[config.mk]
export PLATFORM = asap7
export DESIGN_NAME = alarm_scheduler
export DESIGN_NICKNAME = d
export VERILOG_FILES = /design/src/rtl/alarm_scheduler.sv
export SDC_FILE = /design/constraint.sdc
export NUM_CORES = 1
export LEC_CHECK = 0
export BUFFER_PORTS_ARGS = -buffer_cell BUFx2_ASAP7_75t_R
export CORE_ASPECT_RATIO = 1.4
export CORE_MARGIN = 2.5
export CORE_UTILIZATION = 60
export CORNER = TC
export CTS_BUF_LIST = BUFx4_ASAP7_75t_R BUFx8_ASAP7_75t_R BUFx16f_ASAP7_75t_R
export CTS_CLUSTER_SIZE = 12
export DETAILED_ROUTE_END_ITERATION = 16
export MAX_ROUTING_LAYER = M5
export PLACE_DENSITY = 0.83
export SLEW_MARGIN = 30
export SYNTH_ARGS = -nofsm -noshare
export SYNTH_HDL_FRONTEND = slang
export SYNTH_SLANG_ARGS = --single-unit
[constraint.sdc]
# times in ps, capacitances in fF
create_clock -name clk -period 1670 [get_ports clk]
set_clock_uncertainty 20 [all_clocks]
set_input_delay 167 -clock clk [delete_from_list [all_inputs] [get_ports clk]]
set_output_delay 167 -clock clk [all_outputs]
set_load 2 [all_outputs]
[src/rtl/alarm_scheduler.sv]
// alarm_scheduler: periodic alarm sequencer with beep pattern, ack, snooze.
// Owns the interval register, matches on BCD mm:ss, rotates one-hot LEDs.
//
// Ports:
//   clk, rst_n          clock, async active-low reset
//   tick_1hz            1-cycle pulse per seconds increment
//   minutes, seconds    BCD time, [7:4] tens, [3:0] ones
//   enable              alarm enable, low aborts any activity
//   cfg_we/cfg_interval interval write (binary minutes, 1..59 accepted)
//   ack, snooze         level requests, sampled every cycle
//   buzzer_n            buzzer, active low
//   leds, led_index     one-hot indicator and its slot (0..6)
//   busy                high outside IDLE
//   interval_q          current interval register
//
// Option macro ALARM_SCHEDULER_LED_BLINK_EN: LED lit only while the
// buzzer sounds (RING_ON); otherwise the LED is steady for the alarm.

module alarm_scheduler #(
   parameter int BEEP_COUNT       = 4,
   parameter int SNOOZE_MIN       = 5,
   parameter int DEFAULT_INTERVAL = 1
) (
   input  logic       clk,
   input  logic       rst_n,
   input  logic       tick_1hz,
   input  logic [7:0] minutes,
   input  logic [7:0] seconds,
   input  logic       enable,
   input  logic       cfg_we,
   input  logic [5:0] cfg_interval,
   input  logic       ack,
   input  logic       snooze,
   output logic       buzzer_n,
   output logic [6:0] leds,
   output logic [2:0] led_index,
   output logic       busy,
   output logic [5:0] interval_q
);

   typedef enum logic [1:0] {
      S_IDLE,
      S_RING_ON,
      S_RING_OFF,
      S_SNOOZE
   } state_e;

   localparam logic [3:0] LAST_BEEP    = 4'(BEEP_COUNT - 1);
   localparam logic [9:0] SNOOZE_TICKS = 10'(SNOOZE_MIN * 60);
   localparam logic [5:0] INTERVAL_RST = 6'(DEFAULT_INTERVAL);

`ifdef ALARM_SCHEDULER_LED_BLINK_EN
   localparam bit BLINK = 1'b1;
`else
   localparam bit BLINK = 1'b0;
`endif

   state_e     state_q;
   logic       buzzer_n_q;
   logic [6:0] leds_q;
   logic [2:0] led_index_q;
   logic       busy_q;
   logic [5:0] interval_reg_q;
   logic [3:0] beep_cnt_q;
   logic [9:0] snooze_cnt_q;

   logic [6:0] min_bin;
   logic [6:0] min_rem;
   logic       cfg_ok;
   logic       match;
   logic [6:0] led_on;
   logic [6:0] led_quiet;
   logic [2:0] led_next;

   function automatic logic [6:0] onehot(input logic [2:0] i);
      logic [6:0] one;
      one = 7'd1;
      return one << i;
   endfunction

   always_comb begin
      min_bin   = 7'({3'b000, minutes[7:4]} * 7'd10)
                + {3'b000, minutes[3:0]};
      // interval_q is never 0, so the modulo is always defined
      min_rem   = min_bin % {1'b0, interval_reg_q};
      match     = tick_1hz & enable & (seconds == 8'h00)
                & (min_rem == 7'd0);
      cfg_ok    = (cfg_interval != 6'd0) && (cfg_interval <= 6'd59);
      led_on    = onehot(led_index_q);
      led_quiet = BLINK ? 7'd0 : led_on;
      led_next  = (led_index_q == 3'd6) ? 3'd0 : led_index_q + 3'd1;
   end

   always_ff @(posedge clk or negedge rst_n) begin
      if (!rst_n) begin
         state_q        <= S_IDLE;
         buzzer_n_q     <= 1'b1;
         leds_q         <= 7'd0;
         led_index_q    <= 3'd6;
         busy_q         <= 1'b0;
         interval_reg_q <= INTERVAL_RST;
         beep_cnt_q     <= 4'd0;
         snooze_cnt_q   <= 10'd0;
      end else begin
         // match above still sees the old interval this cycle
         if (cfg_we && cfg_ok)
            interval_reg_q <= cfg_interval;

         if (!enable) begin
            state_q    <= S_IDLE;
            buzzer_n_q <= 1'b1;
            leds_q     <= 7'd0;
            busy_q     <= 1'b0;
         end else begin
            unique case (state_q)
               S_IDLE: begin
                  if (match) begin
                     state_q    <= S_RING_ON;
                     beep_cnt_q <= 4'd0;
                     buzzer_n_q <= 1'b0;
                     leds_q     <= led_on;
                     busy_q     <= 1'b1;
                  end
               end
               S_RING_ON: begin
                  if (ack) begin
                     state_q     <= S_IDLE;
                     buzzer_n_q  <= 1'b1;
                     leds_q      <= 7'd0;
                     busy_q      <= 1'b0;
                     led_index_q <= led_next;
                  end else if (snooze) begin
                     state_q      <= S_SNOOZE;
                     snooze_cnt_q <= SNOOZE_TICKS;
                     buzzer_n_q   <= 1'b1;
                     leds_q       <= led_quiet;
                  end else if (tick_1hz) begin
                     state_q    <= S_RING_OFF;
                     buzzer_n_q <= 1'b1;
                     leds_q     <= led_quiet;
                  end
               end
               S_RING_OFF: begin
                  if (ack) begin
                     state_q     <= S_IDLE;
                     buzzer_n_q  <= 1'b1;
                     leds_q      <= 7'd0;
                     busy_q      <= 1'b0;
                     led_index_q <= led_next;
                  end else if (snooze) begin
                     state_q      <= S_SNOOZE;
                     snooze_cnt_q <= SNOOZE_TICKS;
                     buzzer_n_q   <= 1'b1;
                     leds_q       <= led_quiet;
                  end else if (tick_1hz) begin
                     if (beep_cnt_q == LAST_BEEP) begin
                        state_q     <= S_IDLE;
                        leds_q      <= 7'd0;
                        busy_q      <= 1'b0;
                        led_index_q <= led_next;
                     end else begin
                        state_q    <= S_RING_ON;
                        beep_cnt_q <= beep_cnt_q + 4'd1;
                        buzzer_n_q <= 1'b0;
                        leds_q     <= led_on;
                     end
                  end
               end
               S_SNOOZE: begin
                  // a repeated snooze request here is a no-op
                  if (ack) begin
                     state_q     <= S_IDLE;
                     buzzer_n_q  <= 1'b1;
                     leds_q      <= 7'd0;
                     busy_q      <= 1'b0;
                     led_index_q <= led_next;
                  end else if (tick_1hz) begin
                     if (snooze_cnt_q == 10'd1) begin
                        state_q    <= S_RING_ON;
                        beep_cnt_q <= 4'd0;
                        buzzer_n_q <= 1'b0;
                        leds_q     <= led_on;
                     end else begin
                        snooze_cnt_q <= snooze_cnt_q - 10'd1;
                     end
                  end
               end
            endcase
         end
      end
   end

   assign buzzer_n   = buzzer_n_q;
   assign leds       = leds_q;
   assign led_index  = led_index_q;
   assign busy       = busy_q;
   assign interval_q = interval_reg_q;

endmodule

Word level (Yosys, flattened, before mapping)

Cells that the tools add are included.

$add $sub $neg: 4
Multipliers: 1
Div/mod/pow operators: 1
Magnitude comparators: 1
Eq/ne operators: 31
Shift operators: 1
Multiplexer cells: 69
Bitwise logic cells: 3
Reduce and logical (&&, ||, !) cells: 17

Operators with widths:

| kind                                               | count |
|---|---|
| 2-to-1 mux 7 bit                                   | 12 |
| 2-to-1 mux 10 bit                                  | 5 |
| 2-to-1 mux 4 bit                                   | 8 |
| one-hot mux 7 bit (4 select lines)                 | 1 |
| 2-to-1 mux 2 bit                                   | 11 |
| 2-to-1 mux 1 bit                                   | 20 |
| != test 2 bit, second input constant               | 10 |
| != test 4 bit, second input constant               | 5 |
| one-hot mux 10 bit (2 select lines)                | 1 |
| 2-to-1 mux 3 bit                                   | 6 |
| != test 5 bit, second input constant               | 3 |
| != test 3 bit, second input constant               | 4 |
| one-hot mux 4 bit (3 select lines)                 | 1 |
| AND reduction 6 bit                                | 2 |
| == test 10 x 1 -> 1 bit, second input constant     | 1 |
| AND reduction 10 bit                               | 1 |
| AND reduction 5 bit                                | 2 |
| subtractor 10 x 1 -> 10 bit, second input constant | 1 |
| zero test 8 bit                                    | 1 |
| one-hot mux 2 bit (4 select lines)                 | 1 |
| adder 7 x 4 -> 7 bit                               | 1 |
| zero test 7 bit                                    | 1 |
| remainder unit 7 x 6 -> 7 bit                      | 1 |
| AND reduction 7 bit                                | 1 |
| other kinds (21)                                   | 28 |

Register bits after elaboration: 34
Input bits: 29
Output and inout port bits: 18
Logic and storage cells: 136

Longest topological paths before layout

Gate-level depths: netlist of the first run.

Word-level depth: 8
Mapped depth: 39
Depth with buffers taken out: 35

Worst setup path after synthesis of the first run

OpenSTA, ideal clock, no wires.

Path type: in2reg
From: input port minutes[4]
To: register beep_cnt_q[2]
Setup time: 27.8 ps
Data arrival time: 1261.8 ps
Data required time: 1622.2 ps
Path slack: 360.4 ps
Cell stages on the path: 39
Buffers on the path: 4
Cells stage by stage: BUFx6f NAND2x1 FAx1 INVx1 FAx1 XNOR2x2 XNOR2x2 XNOR2x2 OR2x2 FAx1 FAx1 AND3x1 BUFx3 AND2x2 XNOR2x2 FAx1 XOR2x2 AND2x2 [3 not listed] AO32x1 BUFx3 OA21x2 NAND2x1 XNOR2x2 INVx1 FAx1 XNOR2x2 OR5x2 OAI22x1 XNOR2x2 OA211x2 AO21x1 OAI21x1 AOI211x1 OR3x2 BUFx6f AOI22x1

Cells in the longest elaborated chain, start to end: 7

RTL lines:

| element                        | line | source |
|---|---|---|
| from (decl)                    | 27   | `input logic [7:0] minutes,` |
| multiplier 4 x 3 -> 6 bit      | 82   | `min_bin = 7'({3'b000, minutes[7:4]} * 7'd10)` |
| adder 7 x 4 -> 7 bit           | 83   | `+ {3'b000, minutes[3:0]};` |
| remainder unit 7 x 6 -> 7 bit  | 85   | `min_rem = min_bin % {1'b0, interval_reg_q};` |
| zero test 7 bit                | 87   | `& (min_rem == 7'd0);` |
| AND 1 bit                      | 87   |  |
| != test 2 bit (no line)        | n/a  |  |
| AND reduction 10 bit (no line) | n/a  |  |
| to (signal assigned)           | 163  | `beep_cnt_q <= beep_cnt_q + 4'd1;` |
| to (decl)                      | 64   | `logic [3:0] beep_cnt_q;` |

No other way between the ends.
A chain may end at the register's enable or synchronous reset.

Worst setup path after layout of the first run

From: input port minutes[4]
To: register leds_q[0] (netlist: leds[0])

Cells in the longest elaborated chain, start to end: 7

RTL lines:

| element                       | line | source |
|---|---|---|
| multiplier 4 x 3 -> 6 bit     | 82   |  |
| adder 7 x 4 -> 7 bit          | 83   |  |
| remainder unit 7 x 6 -> 7 bit | 85   |  |
| zero test 7 bit               | 87   |  |
| AND 1 bit                     | 87   |  |
| != test 3 bit (no line)       | n/a  |  |
| AND reduction 5 bit (no line) | n/a  |  |
| to (signal assigned)          | 121  | `leds_q <= led_on;` |
| to (signal assigned)          | 136  | `leds_q <= led_quiet;` |
| to (signal assigned)          | 140  | `leds_q <= led_quiet;` |
| to (decl)                     | 60   | `logic [6:0] leds_q;` |

No other way between the ends.

==> results of run 1 <==
## metal layers
layer / global-route usage / vias to the layer above / share of wire
M1: - / 1629 / -
M2: 0.1103 / 2331 / 0.30
M3: 0.1565 / 231 / 0.56
M4: 0.01664 / 46 / 0.083
M5: 0.02858 / 0 / 0.061
M6: - / 0 / 0
M7: - / - / 0
## worst max path at each step
stage                          start       endpoint  slack (ps)
final                     minutes[4]        leds[0]         329
after global routing      minutes[4]        leds[6]         301
after CTS                 minutes[4]        leds[0]         338
after detailed placement  minutes[4]        leds[0]         279
after global placement    minutes[4]        leds[3]         302
after floorplan           minutes[4]  beep_cnt_q[2]         360
## through the flow
step | hold WS (ps) | setup slack (ps)
floorplan | 40.75 | 360.4
global placement | 44.89 | 302.4
detailed placement | 44.49 | 279.3
CTS | 44.29 | 337.7
global route | 46.57 | 301.2
finish | 44.29 | 328.7
## flip-flops by register name, summed over array words and instances (netlist names)
name,flops
led_index,3
leds,7
interval_q,6
snooze_cnt_q,10
state_q,2
beep_cnt_q,4
busy,1
buzzer_n,1
## cells by family after synthesis
kind of cell / count (synthesis) / share of synthesized area
other cells: 1 / 0.0007728
fa+ha+maj: 11 / 0.03709
xor+xnor: 36 / 0.1030
simple gates: 165 / 0.2736
buf+inv: 66 / 0.07960
flops: 34 / 0.2277
compound gates: 128 / 0.2782
## critical path: cells and delay by family
family	cells	cell delay [ps]
adders and majority gates	6	198
buffers and inverters	3	71
xor gates and xnor gates	8	309
and+or+nand+nor	12	382
AOI/OAI and AO/OA	7	223
## Yosys cell counts (14+ instances only)
library cell	instances	area, sq um
AND3x1	24	2.100
DFFASRHQNx1	34	12.89
INVx1	42	1.837
XNOR2x2	24	3.849
AND4x1	14	1.429
NOR2x1	19	1.662
OA21x2	17	1.735
AND2x2	33	2.887
AO21x1	32	2.799
OA211x2	15	1.750
NAND2x1	32	2.799
## report_power, final
| part | leakage [nW] | internal, mW | switching, mW |
|---|---|---|---|
| clock | 0.912 | 0.00764 | 0.00777 |
| combinational | 37.4 | 0.0510 | 0.0523 |
| sequential | 5.78 | 0.0292 | 0.0116 |
## area by class of cell
class / count / area [sq um] / share of cell area
inverters: 44 / 1.954 / 0.03151
repair buffers: 46 / 3.353 / 0.05409
flip-flops and latches: 34 / 12.89 / 0.2079
clock buffers: 6 / 0.6853 / 0.01105
tie cells: 34 / 1.487 / 0.02399
multi-input cells: 340 / 39.16 / 0.6317
clock inverters: 1 / 0.07290 / 0.001176
well taps: 82 / 2.391 / 0.03857
==> results.py, run 1 <==
metrics = {
    "run_status": {
        "status": "finished, final reports clean",
    },
    "worst_hold_path": {
        "holdPathEnd": "beep_cnt_q[2]",
        "hold_class": "flip-flop to flip-flop",
        "holdPathStages": 1,
        "min-delay-start": "beep_cnt_q[2]",
    },
    "critical_path": {
        "r2r-end": "leds[0]",
        "r2r-start": "interval_q[1]",
        "arrival_ps": 1359,
        "crit_path_start_kind": "input pin",
        "crit_top_cell": "XNOR2x2",
        "r2r_setup_slack_ps": 447,
        "end_kind": "flip-flop",
        "slowest_delay_ps": 57,
        "cp_max_fo": 13,
        "r2r_cells": 30,
        "worstPathRequired_ps": 1687,
        "criticalPathCategory": "input pin to flip-flop",
        "slowest_stage": "AND3x1",
    },
    "yosys": {
        "yosysUniqueCellTypes": 51,
        "syn-instance-count": 441,
        "syn_avg_cell_area_sq_um": 0.1283,
        "synth_area_sq_um": 56.60,
        "ys_ff_latch": 34,
        "ys_seq_area_frac": 0.2277,
        "synthArstFlopShare": 1.000,
        "yosysWarnings": 1,
        "synthFlopType": "DFFASRHQNx1",
    },
    "floorplan": {
        "pin_count": 47,
        "core_sq_um": 90.26,
        "rows": 41,
        "dieArea_sq_um": 217.8,
        "start_util": 0.6270,
        "die_h_um": 16.49,
        "die_x_um": 13.21,
    },
    "power_and_ir_drop": {
        "total_power_mw": 0.1595,
        "max-vdd-ir-drop_mv": 0.6600,
        "powerDensity_nw_per_um2": 2573,
        "p_leak_nw": 44.07,
    },
    "sta": {
        "tightest_slew_ps": 169.0,
        "min_period_over_period": 0.8032,
        "tns_ps": 0,
        "maxSlewHeadroom": 0.4718,
        "clock.fmax_mhz": 745.5,
        "rsz0062_at_grt": "no",
        "setup-violations-final": 0,
        "timing.final.crit_period_ps": 1341,
        "slew_viol_final": 0,
        "hold_viol": 0,
    },
    "route": {
        "drc": 0,
        "wire_per_inst_um": 2.053,
        "via_count": 4237,
        "wl_m2_um": 357,
        "postRouteWirelength_um": 1205,
        "drt_iter0_markers": 145,
        "ant_nets": 0,
        "m4_length_um": 100,
        "first_pass_iters": 4,
        "dr_wl_m3_um": 673,
        "via_per_inst": 7.218,
    },
    "flow_run": {
        "max_cap_violations": 0,
    },
    "layout": {
        "layoutNonFillerInstCount": 587,
        "mostFrequentLayoutCells": "BUFx2, INVx1, DFFASRHQNx1, TIEHIx1, AND2x2",
        "antenna_cells": 0,
        "fin_area_sq_um": 61.99,
        "post-route-util": 0.6868,
        "fillers": 487,
        "nets": 543,
        "layout_commonest_cell": "BUFx2",
        "drive_gt1_frac": 0.3842,
        "areaGrowthSynthToFinish_pct": 9.530,
    },
    "place": {
        "post-dp-hpwl_um": 984.6,
        "gp_congestion": 0.6315,
        "place_inst": 580,
        "port_buffers": 46,
        "dpl_cell_area_sq_um": 61.24,
    },
    "clocking": {
        "path_clk_slew_ps": 21,
        "cts_tree": "done",
        "numCtsBuffers": 5,
        "clkLatencyLatePin_ps": 55,
        "htreeDepth": 2,
        "clockRootBuffer": "BUFx4",
        "ctsResizeCount": 0,
        "clockBufferDepth": 2,
        "clock-sinks": 34,
        "postCtsHoldBufs": 0,
        "cts_setup_buffers": 0,
    },
    "grt": {
        "grt_pass1_vias": 4061,
        "grt-ovfl-total": 0,
        "grt_pass1_wl_um": 1894,
        "track_usage": 0.08465,
        "grt_max_degree": 35,
    },
}
Power figures use the tool's default switching activity.
==> inputs of run 2 (changes only) <==
Settings changed: ABC_AREA set to 1, CORE_UTILIZATION 60 to 61, PLACE_DENSITY 0.83 to 0.84.
Clock period 1670 ps to 1398 ps, I/O delays scaled along.
==> run 2 against run 1 <==
Synthesized cell count is 24% higher. Sequential power grew 21%. Flip-flop and latch count did not move. Global-route usage hardly changed.
==> results.py, run 2 <==
metrics = {
    "run_status": {
        "status": "finished, final reports clean",
    },
    "sta": {
        "min_period_over_period": 0.9172,
        "setup-violations-final": 0,
        "rsz0062_at_grt": "no",
        "hold_viol": 0,
        "tns_ps": 0,
        "slew_viol_final": 0,
        "tightest_slew_ps": 162.0,
        "timing.final.crit_period_ps": 1282,
        "clock.fmax_mhz": 779.9,
        "maxSlewHeadroom": 0.4938,
    },
    "floorplan": {
        "die_h_um": 16.87,
        "rows": 43,
        "dieArea_sq_um": 227.4,
        "pin_count": 47,
        "core_sq_um": 97.80,
        "die_x_um": 13.48,
        "start_util": 0.6281,
    },
    "power_and_ir_drop": {
        "p_int_mw": 0.1316,
        "powerDensity_nw_per_um2": 4295,
        "max-vdd-ir-drop_mv": 1.417,
        "p_leak_nw": 45.35,
        "p_sw_mw": 0.1626,
        "pwr-share-comb": 0.767,
        "power.share.sequential": 0.167,
        "p_clk_frac": 0.066,
        "sw_frac_of_total": 0.5526,
    },
    "yosys": {
        "syn-instance-count": 548,
        "synth_top_cell_area_share": 0.2098,
        "yosysUniqueCellTypes": 38,
        "synthArstFlopShare": 1.000,
        "synth.area.top_cells": "DFFASRHQNx1, NOR2x1, NAND2x1",
        "synth_commonest_cells": "INVx1, NOR2x1, NAND2x1, OAI21x1, AOI21x1",
        "yosysMostFrequentCell": "INVx1",
        "synth_largest_area_cell": "DFFASRHQNx1",
        "synthFlopType": "DFFASRHQNx1",
        "yosysWarnings": 1,
        "ys_seq_area_frac": 0.2098,
        "ys_ff_latch": 34,
        "synth_area_sq_um": 61.43,
        "syn_avg_cell_area_sq_um": 0.1121,
    },
    "grt": {
        "grt-ovfl-total": 0,
        "grt_max_degree": 35,
        "grt_pass1_vias": 4474,
        "track_usage": 0.08504,
        "grt_pass1_wl_um": 1988,
    },
    "clocking": {
        "clkLatencyLatePin_ps": 56,
        "postCtsHoldBufs": 0,
        "htreeDepth": 2,
        "ctsResizeCount": 0,
        "clockRootBuffer": "BUFx4",
        "clock-sinks": 34,
        "path_clk_slew_ps": 22,
        "numCtsBuffers": 5,
        "cts_tree": "done",
        "clockBufferDepth": 2,
        "cts_setup_buffers": 0,
    },
    "flow_run": {
        "max_cap_violations": 0,
    },
    "route": {
        "ant_nets": 0,
        "via_count": 4458,
        "via_per_inst": 6.279,
        "drt_iter0_markers": 108,
        "wire_per_inst_um": 1.687,
        "drc": 0,
        "first_pass_iters": 4,
        "postRouteWirelength_um": 1198,
    },
    "critical_path": {
        "r2r_setup_slack_ps": 199,
        "end_kind": "flip-flop",
        "cp_top_family": "compound AO/OA/AOI/OAI gates",
        "path_buf_inv": 10,
        "criticalPathCategory": "input pin to flip-flop",
        "slowest_stage": "AOI21x1",
        "crit_path_start_kind": "input pin",
        "crit_top_cell": "OAI21x1",
        "cp_max_fo": 15,
        "arrival_ps": 1311,
        "slowest_delay_ps": 78,
        "worstPathRequired_ps": 1427,
    },
    "worst_hold_path": {
        "hold_class": "flip-flop to flip-flop",
    },
    "place": {
        "place_inst": 702,
        "gp_congestion": 0.5878,
        "port_buffers": 46,
        "post-dp-hpwl_um": 1053,
    },
    "layout": {
        "layout_commonest_cell": "INVx1",
        "largest_reg_flops": 10,
        "antenna_cells": 0,
        "layoutNonFillerInstCount": 710,
        "areaGrowthSynthToFinish_pct": 11.51,
        "top_register": "snooze_cnt_q",
        "drive_gt1_frac": 0.2196,
        "post-route-util": 0.7004,
        "nets": 661,
        "mostFrequentLayoutCells": "INVx1, NOR2x1, NAND2x1, OAI21x1, BUFx2",
    },
}
-- run 2: cell types whose count changed after synthesis, moves of 20 or more --
cell / before / now
OAI21x1: 12 / 47
NOR2x1: 19 / 75
NAND2x1: 32 / 67
INVx1: 42 / 93
XNOR2x2: 24 / 4
AOI21x1: 6 / 43
-- run 2: cell families (layout without fill, tap and decap cells) --
| family | Yosys count | after routing | share of synthesized area |
|---|---|---|---|
| XOR/XNOR | 19 | 19 | 0.05080 |
| flip-flops | 34 | 34 | 0.2098 |
| adder cells (fa/ha/maj) | 13 | 13 | 0.03845 |
| AND/OR/NAND/NOR | 240 | 240 | 0.3698 |
| AO/OA/AOI/OAI | 128 | 128 | 0.2374 |
| other | 1 | 34 | 0.0007121 |
| buffers and inverters | 113 | 156 | 0.09305 |
-- run 2: routing by layer --
layer | vias to the layer above | part of all wire | wire [um] | GRT usage
M1 | 1832 | - | - | -
M2 | 2419 | 0.30 | 365 | 0.1158
M3 | 187 | 0.58 | 696 | 0.1593
M4 | 20 | 0.093 | 112 | 0.01976
M5 | 0 | 0.020 | 24 | 0.01635
M6 | 0 | 0 | 0 | -
M7 | - | 0 | 0 | -
-- run 2: final timing paths --
path                          startpoint  cells after the start       endpoint
setup reg to reg           interval_q[3]                     36        leds[6]
min in group asynchronous          rst_n                      1  beep_cnt_q[1]
hold reg to reg                  leds[3]                      1        leds[3]
hold / removal                   leds[3]                      1        leds[3]
setup / recovery              minutes[5]                     43        leds[6]
max in group asynchronous          rst_n                      1  interval_q[0]
-- run 2: metrics by stage --
stage                     hold slack [ps]  worst slack, ps  area [sq um]  total power [mW]
after global routing                38.92            72.92         68.50            0.3071
after global placement              36.81            89.60         67.67            0.2710
after floorplan                     34.69            212.0         62.87            0.2535
after detailed placement            37.36            61.96         67.67            0.2757
final                               37.09            115.8         68.50            0.2942
after CTS                           36.89            126.2         68.50            0.2947
-- run 2: final cells by class --
class / count / area (sq um)
Multi-Input combinational cell: 400 / 42.78
Fill cell: 548 / 29.31
Sequential cell: 34 / 12.89
Inverter: 100 / 4.476
Timing Repair Buffer: 48 / 3.528
Tap cell: 86 / 2.508
Tie cell: 34 / 1.487
Clock buffer: 6 / 0.6853
Clock inverter: 2 / 0.1458
-- run 2: power by group through the flow --
stage,Combinational [mW],Sequential (mW),Clock (mW)
floorplan,0.209,0.0445,0
finish,0.226,0.0492,0.0193
CTS,0.226,0.0492,0.0195
detailed placement,0.226,0.0500,0
global route,0.237,0.0500,0.0203
global placement,0.222,0.0495,0
-- run 2: worst register-to-register path: cells and delay by family, from the launching register on --
kind,cells,stage delay (ps)
adder cells (fa/ha/maj),4,174
AND/OR/NAND/NOR,12,320
buffers and inverters,6,145
XOR/XNOR,1,43
flip-flops,1,115
AO/OA/AOI/OAI,13,377
==> inputs of run 3 (changes only) <==
Settings changed: CORE_UTILIZATION 61 to 45, PLACE_DENSITY 0.84 to 0.65.
==> run 3 against run 2 <==
Critical path type unchanged. Flip-flop and latch count unchanged. Final cell count increased by 2.0%. Sequential share of layout area decreased by 0.092 points. Count of clock-buffer cells in the layout decreased by 1. Cell area increased by 0.49%. Die area increased by 23%.
==> results.py, run 3 (synthesis gave the netlist of run 2 again) <==
metrics = {
    "power_and_ir_drop": {
        "total_power_mw": 0.2918,
        "powerDensity_nw_per_um2": 4239,
        "p_leak_nw": 45.24,
        "p_sw_mw": 0.1621,
        "pwr-share-comb": 0.768,
        "p_clk_frac": 0.064,
        "p_int_mw": 0.1297,
        "max-vdd-ir-drop_mv": 1.121,
        "power.share.sequential": 0.168,
        "sw_frac_of_total": 0.5554,
    },
    "sta": {
        "setup-violations-final": 0,
        "finalWorstSetupSlack_ps": 119.3,
        "maxSlewHeadroom": 0.4942,
        "rsz0062_at_grt": "no",
        "hold_viol": 0,
        "clock.fmax_mhz": 782.1,
        "slew_viol_final": 0,
        "min_period_over_period": 0.9146,
        "tns_ps": 0,
        "timing.final.crit_period_ps": 1279,
        "tightest_slew_ps": 161.8,
    },
    "clocking": {
        "cts_tree": "done",
        "clockRootBuffer": "BUFx4",
        "clockBufferDepth": 2,
        "numCtsBuffers": 5,
        "clock-sinks": 34,
        "path_clk_slew_ps": 23,
        "cts_setup_buffers": 0,
        "htreeDepth": 2,
        "clkLatencyLatePin_ps": 57,
        "ctsResizeCount": 0,
        "postCtsHoldBufs": 0,
    },
    "grt": {
        "grt-ovfl-total": 0,
        "track_usage": 0.06790,
        "grt_pass1_wl_um": 1998,
        "grt_max_degree": 35,
        "grt_pass1_vias": 4351,
    },
    "critical_path": {
        "cp_top_family": "compound AO/OA/AOI/OAI gates",
        "path_buf_inv": 11,
        "crit_path_start": "minutes[5]",
        "worstPathRequired_ps": 1428,
        "criticalPathCategory": "input pin to flip-flop",
        "critPathCapture": "leds[4]",
        "crit_path_start_kind": "input pin",
        "slowest_stage": "AOI21x1",
        "arrival_ps": 1309,
        "r2r_setup_slack_ps": 200,
        "crit_top_cell": "OAI21x1",
        "cp_max_fo": 15,
        "end_kind": "flip-flop",
        "r2r-start": "interval_q[3]",
        "crit_cells": 43,
        "r2r-end": "leds[4]",
        "slowest_delay_ps": 78,
        "r2r_cells": 36,
    },
    "floorplan": {
        "core_sq_um": 132.7,
        "die_x_um": 14.87,
        "dieArea_sq_um": 280.0,
        "die_h_um": 18.82,
        "pin_count": 47,
        "start_util": 0.4630,
        "rows": 50,
    },
    "layout": {
        "nets": 661,
        "mostFrequentLayoutCells": "INVx1, NOR2x1, NAND2x1, OAI21x1, BUFx2",
        "layout_commonest_cell": "INVx1",
        "largest_reg_flops": 10,
        "drive_gt1_frac": 0.2196,
        "top_register": "snooze_cnt_q",
        "fillers": 768,
        "antenna_cells": 0,
        "fin_area_sq_um": 68.83,
        "areaGrowthSynthToFinish_pct": 12.06,
    },
    "route": {
        "postRouteWirelength_um": 1196,
        "ant_nets": 0,
        "first_pass_iters": 4,
        "wire_per_inst_um": 1.652,
        "drt_iter0_markers": 81,
        "via_per_inst": 6.040,
        "drc": 0,
        "via_count": 4373,
    },
    "place": {
        "gp_congestion": 0.6141,
        "post-dp-hpwl_um": 1035,
        "port_buffers": 46,
        "place_ws_ps": 56.75,
        "dpl_cell_area_sq_um": 68.07,
    },
    "worst_hold_path": {
        "hold_class": "flip-flop to flip-flop",
    },
    "run_status": {
        "status": "finished, final reports clean",
    },
    "flow_run": {
        "max_cap_violations": 0,
    },
}
-- run 3: worst reg2reg max path: cells and delay by family, from the launching register on --
kind | cells | stage delay [ps]
flip-flops | 1 | 115
AND/OR/NAND/NOR | 11 | 310
adder cells (fa/ha/maj) | 4 | 173
AO/OA/AOI/OAI | 13 | 367
buffers and inverters | 7 | 164
XOR/XNOR | 1 | 43
-- run 3: layer usage --
metal / share of wire / wire length, um / track usage / vias to the layer above
M7: 0 / 0 / - / -
M6: 0 / 0 / - / 0
M4: 0.075 / 90 / 0.01642 / 16
M3: 0.54 / 650 / 0.1167 / 127
M2: 0.36 / 436 / 0.1062 / 2397
M5: 0.015 / 18 / 0.01073 / 0
M1: - / - / - / 1833
-- run 3: worst min path at each step --
stage / start / end / cells after the start
finish: leds[3] / leds[3] / 1
global route: beep_cnt_q[3] / beep_cnt_q[3] / 1
CTS: leds[3] / leds[3] / 1
detailed placement: leds[3] / leds[3] / 1
global placement: leds[0] / leds[0] / 1
floorplan: leds[2] / leds[2] / 1
-- run 3: cell type report --
type,count,area [sq um],share of cell area
clock buffers,5,0.5103,0.007414
clock inverters,3,0.2479,0.003601
inverters,100,4.476,0.06503
multi-input cells,400,42.78,0.6215
flip-flops and latches,34,12.89,0.1872
well taps,100,2.916,0.04236
tie cells,34,1.487,0.02161
repair buffers,48,3.528,0.05126
-- run 3: per-stage QoR --
stage                     hold slack, ps  cells    util
after detailed placement           37.11    716  0.5131
after global routing               36.78    724  0.5188
final                              35.83    724  0.5188
after CTS                          36.33    724  0.5188
after global placement             36.86    716  0.5131
after floorplan                    34.69    581       -
-- run 3: power by group through the flow --
| stage | sequential [mW] | combinational, mW | clock (mW) |
|---|---|---|---|
| after floorplan | 0.0445 | 0.209 | 0 |
| final | 0.0490 | 0.224 | 0.0187 |
| after global routing | 0.0499 | 0.236 | 0.0201 |
| after global placement | 0.0496 | 0.223 | 0 |
| after detailed placement | 0.0498 | 0.225 | 0 |
| after CTS | 0.0490 | 0.226 | 0.0190 |
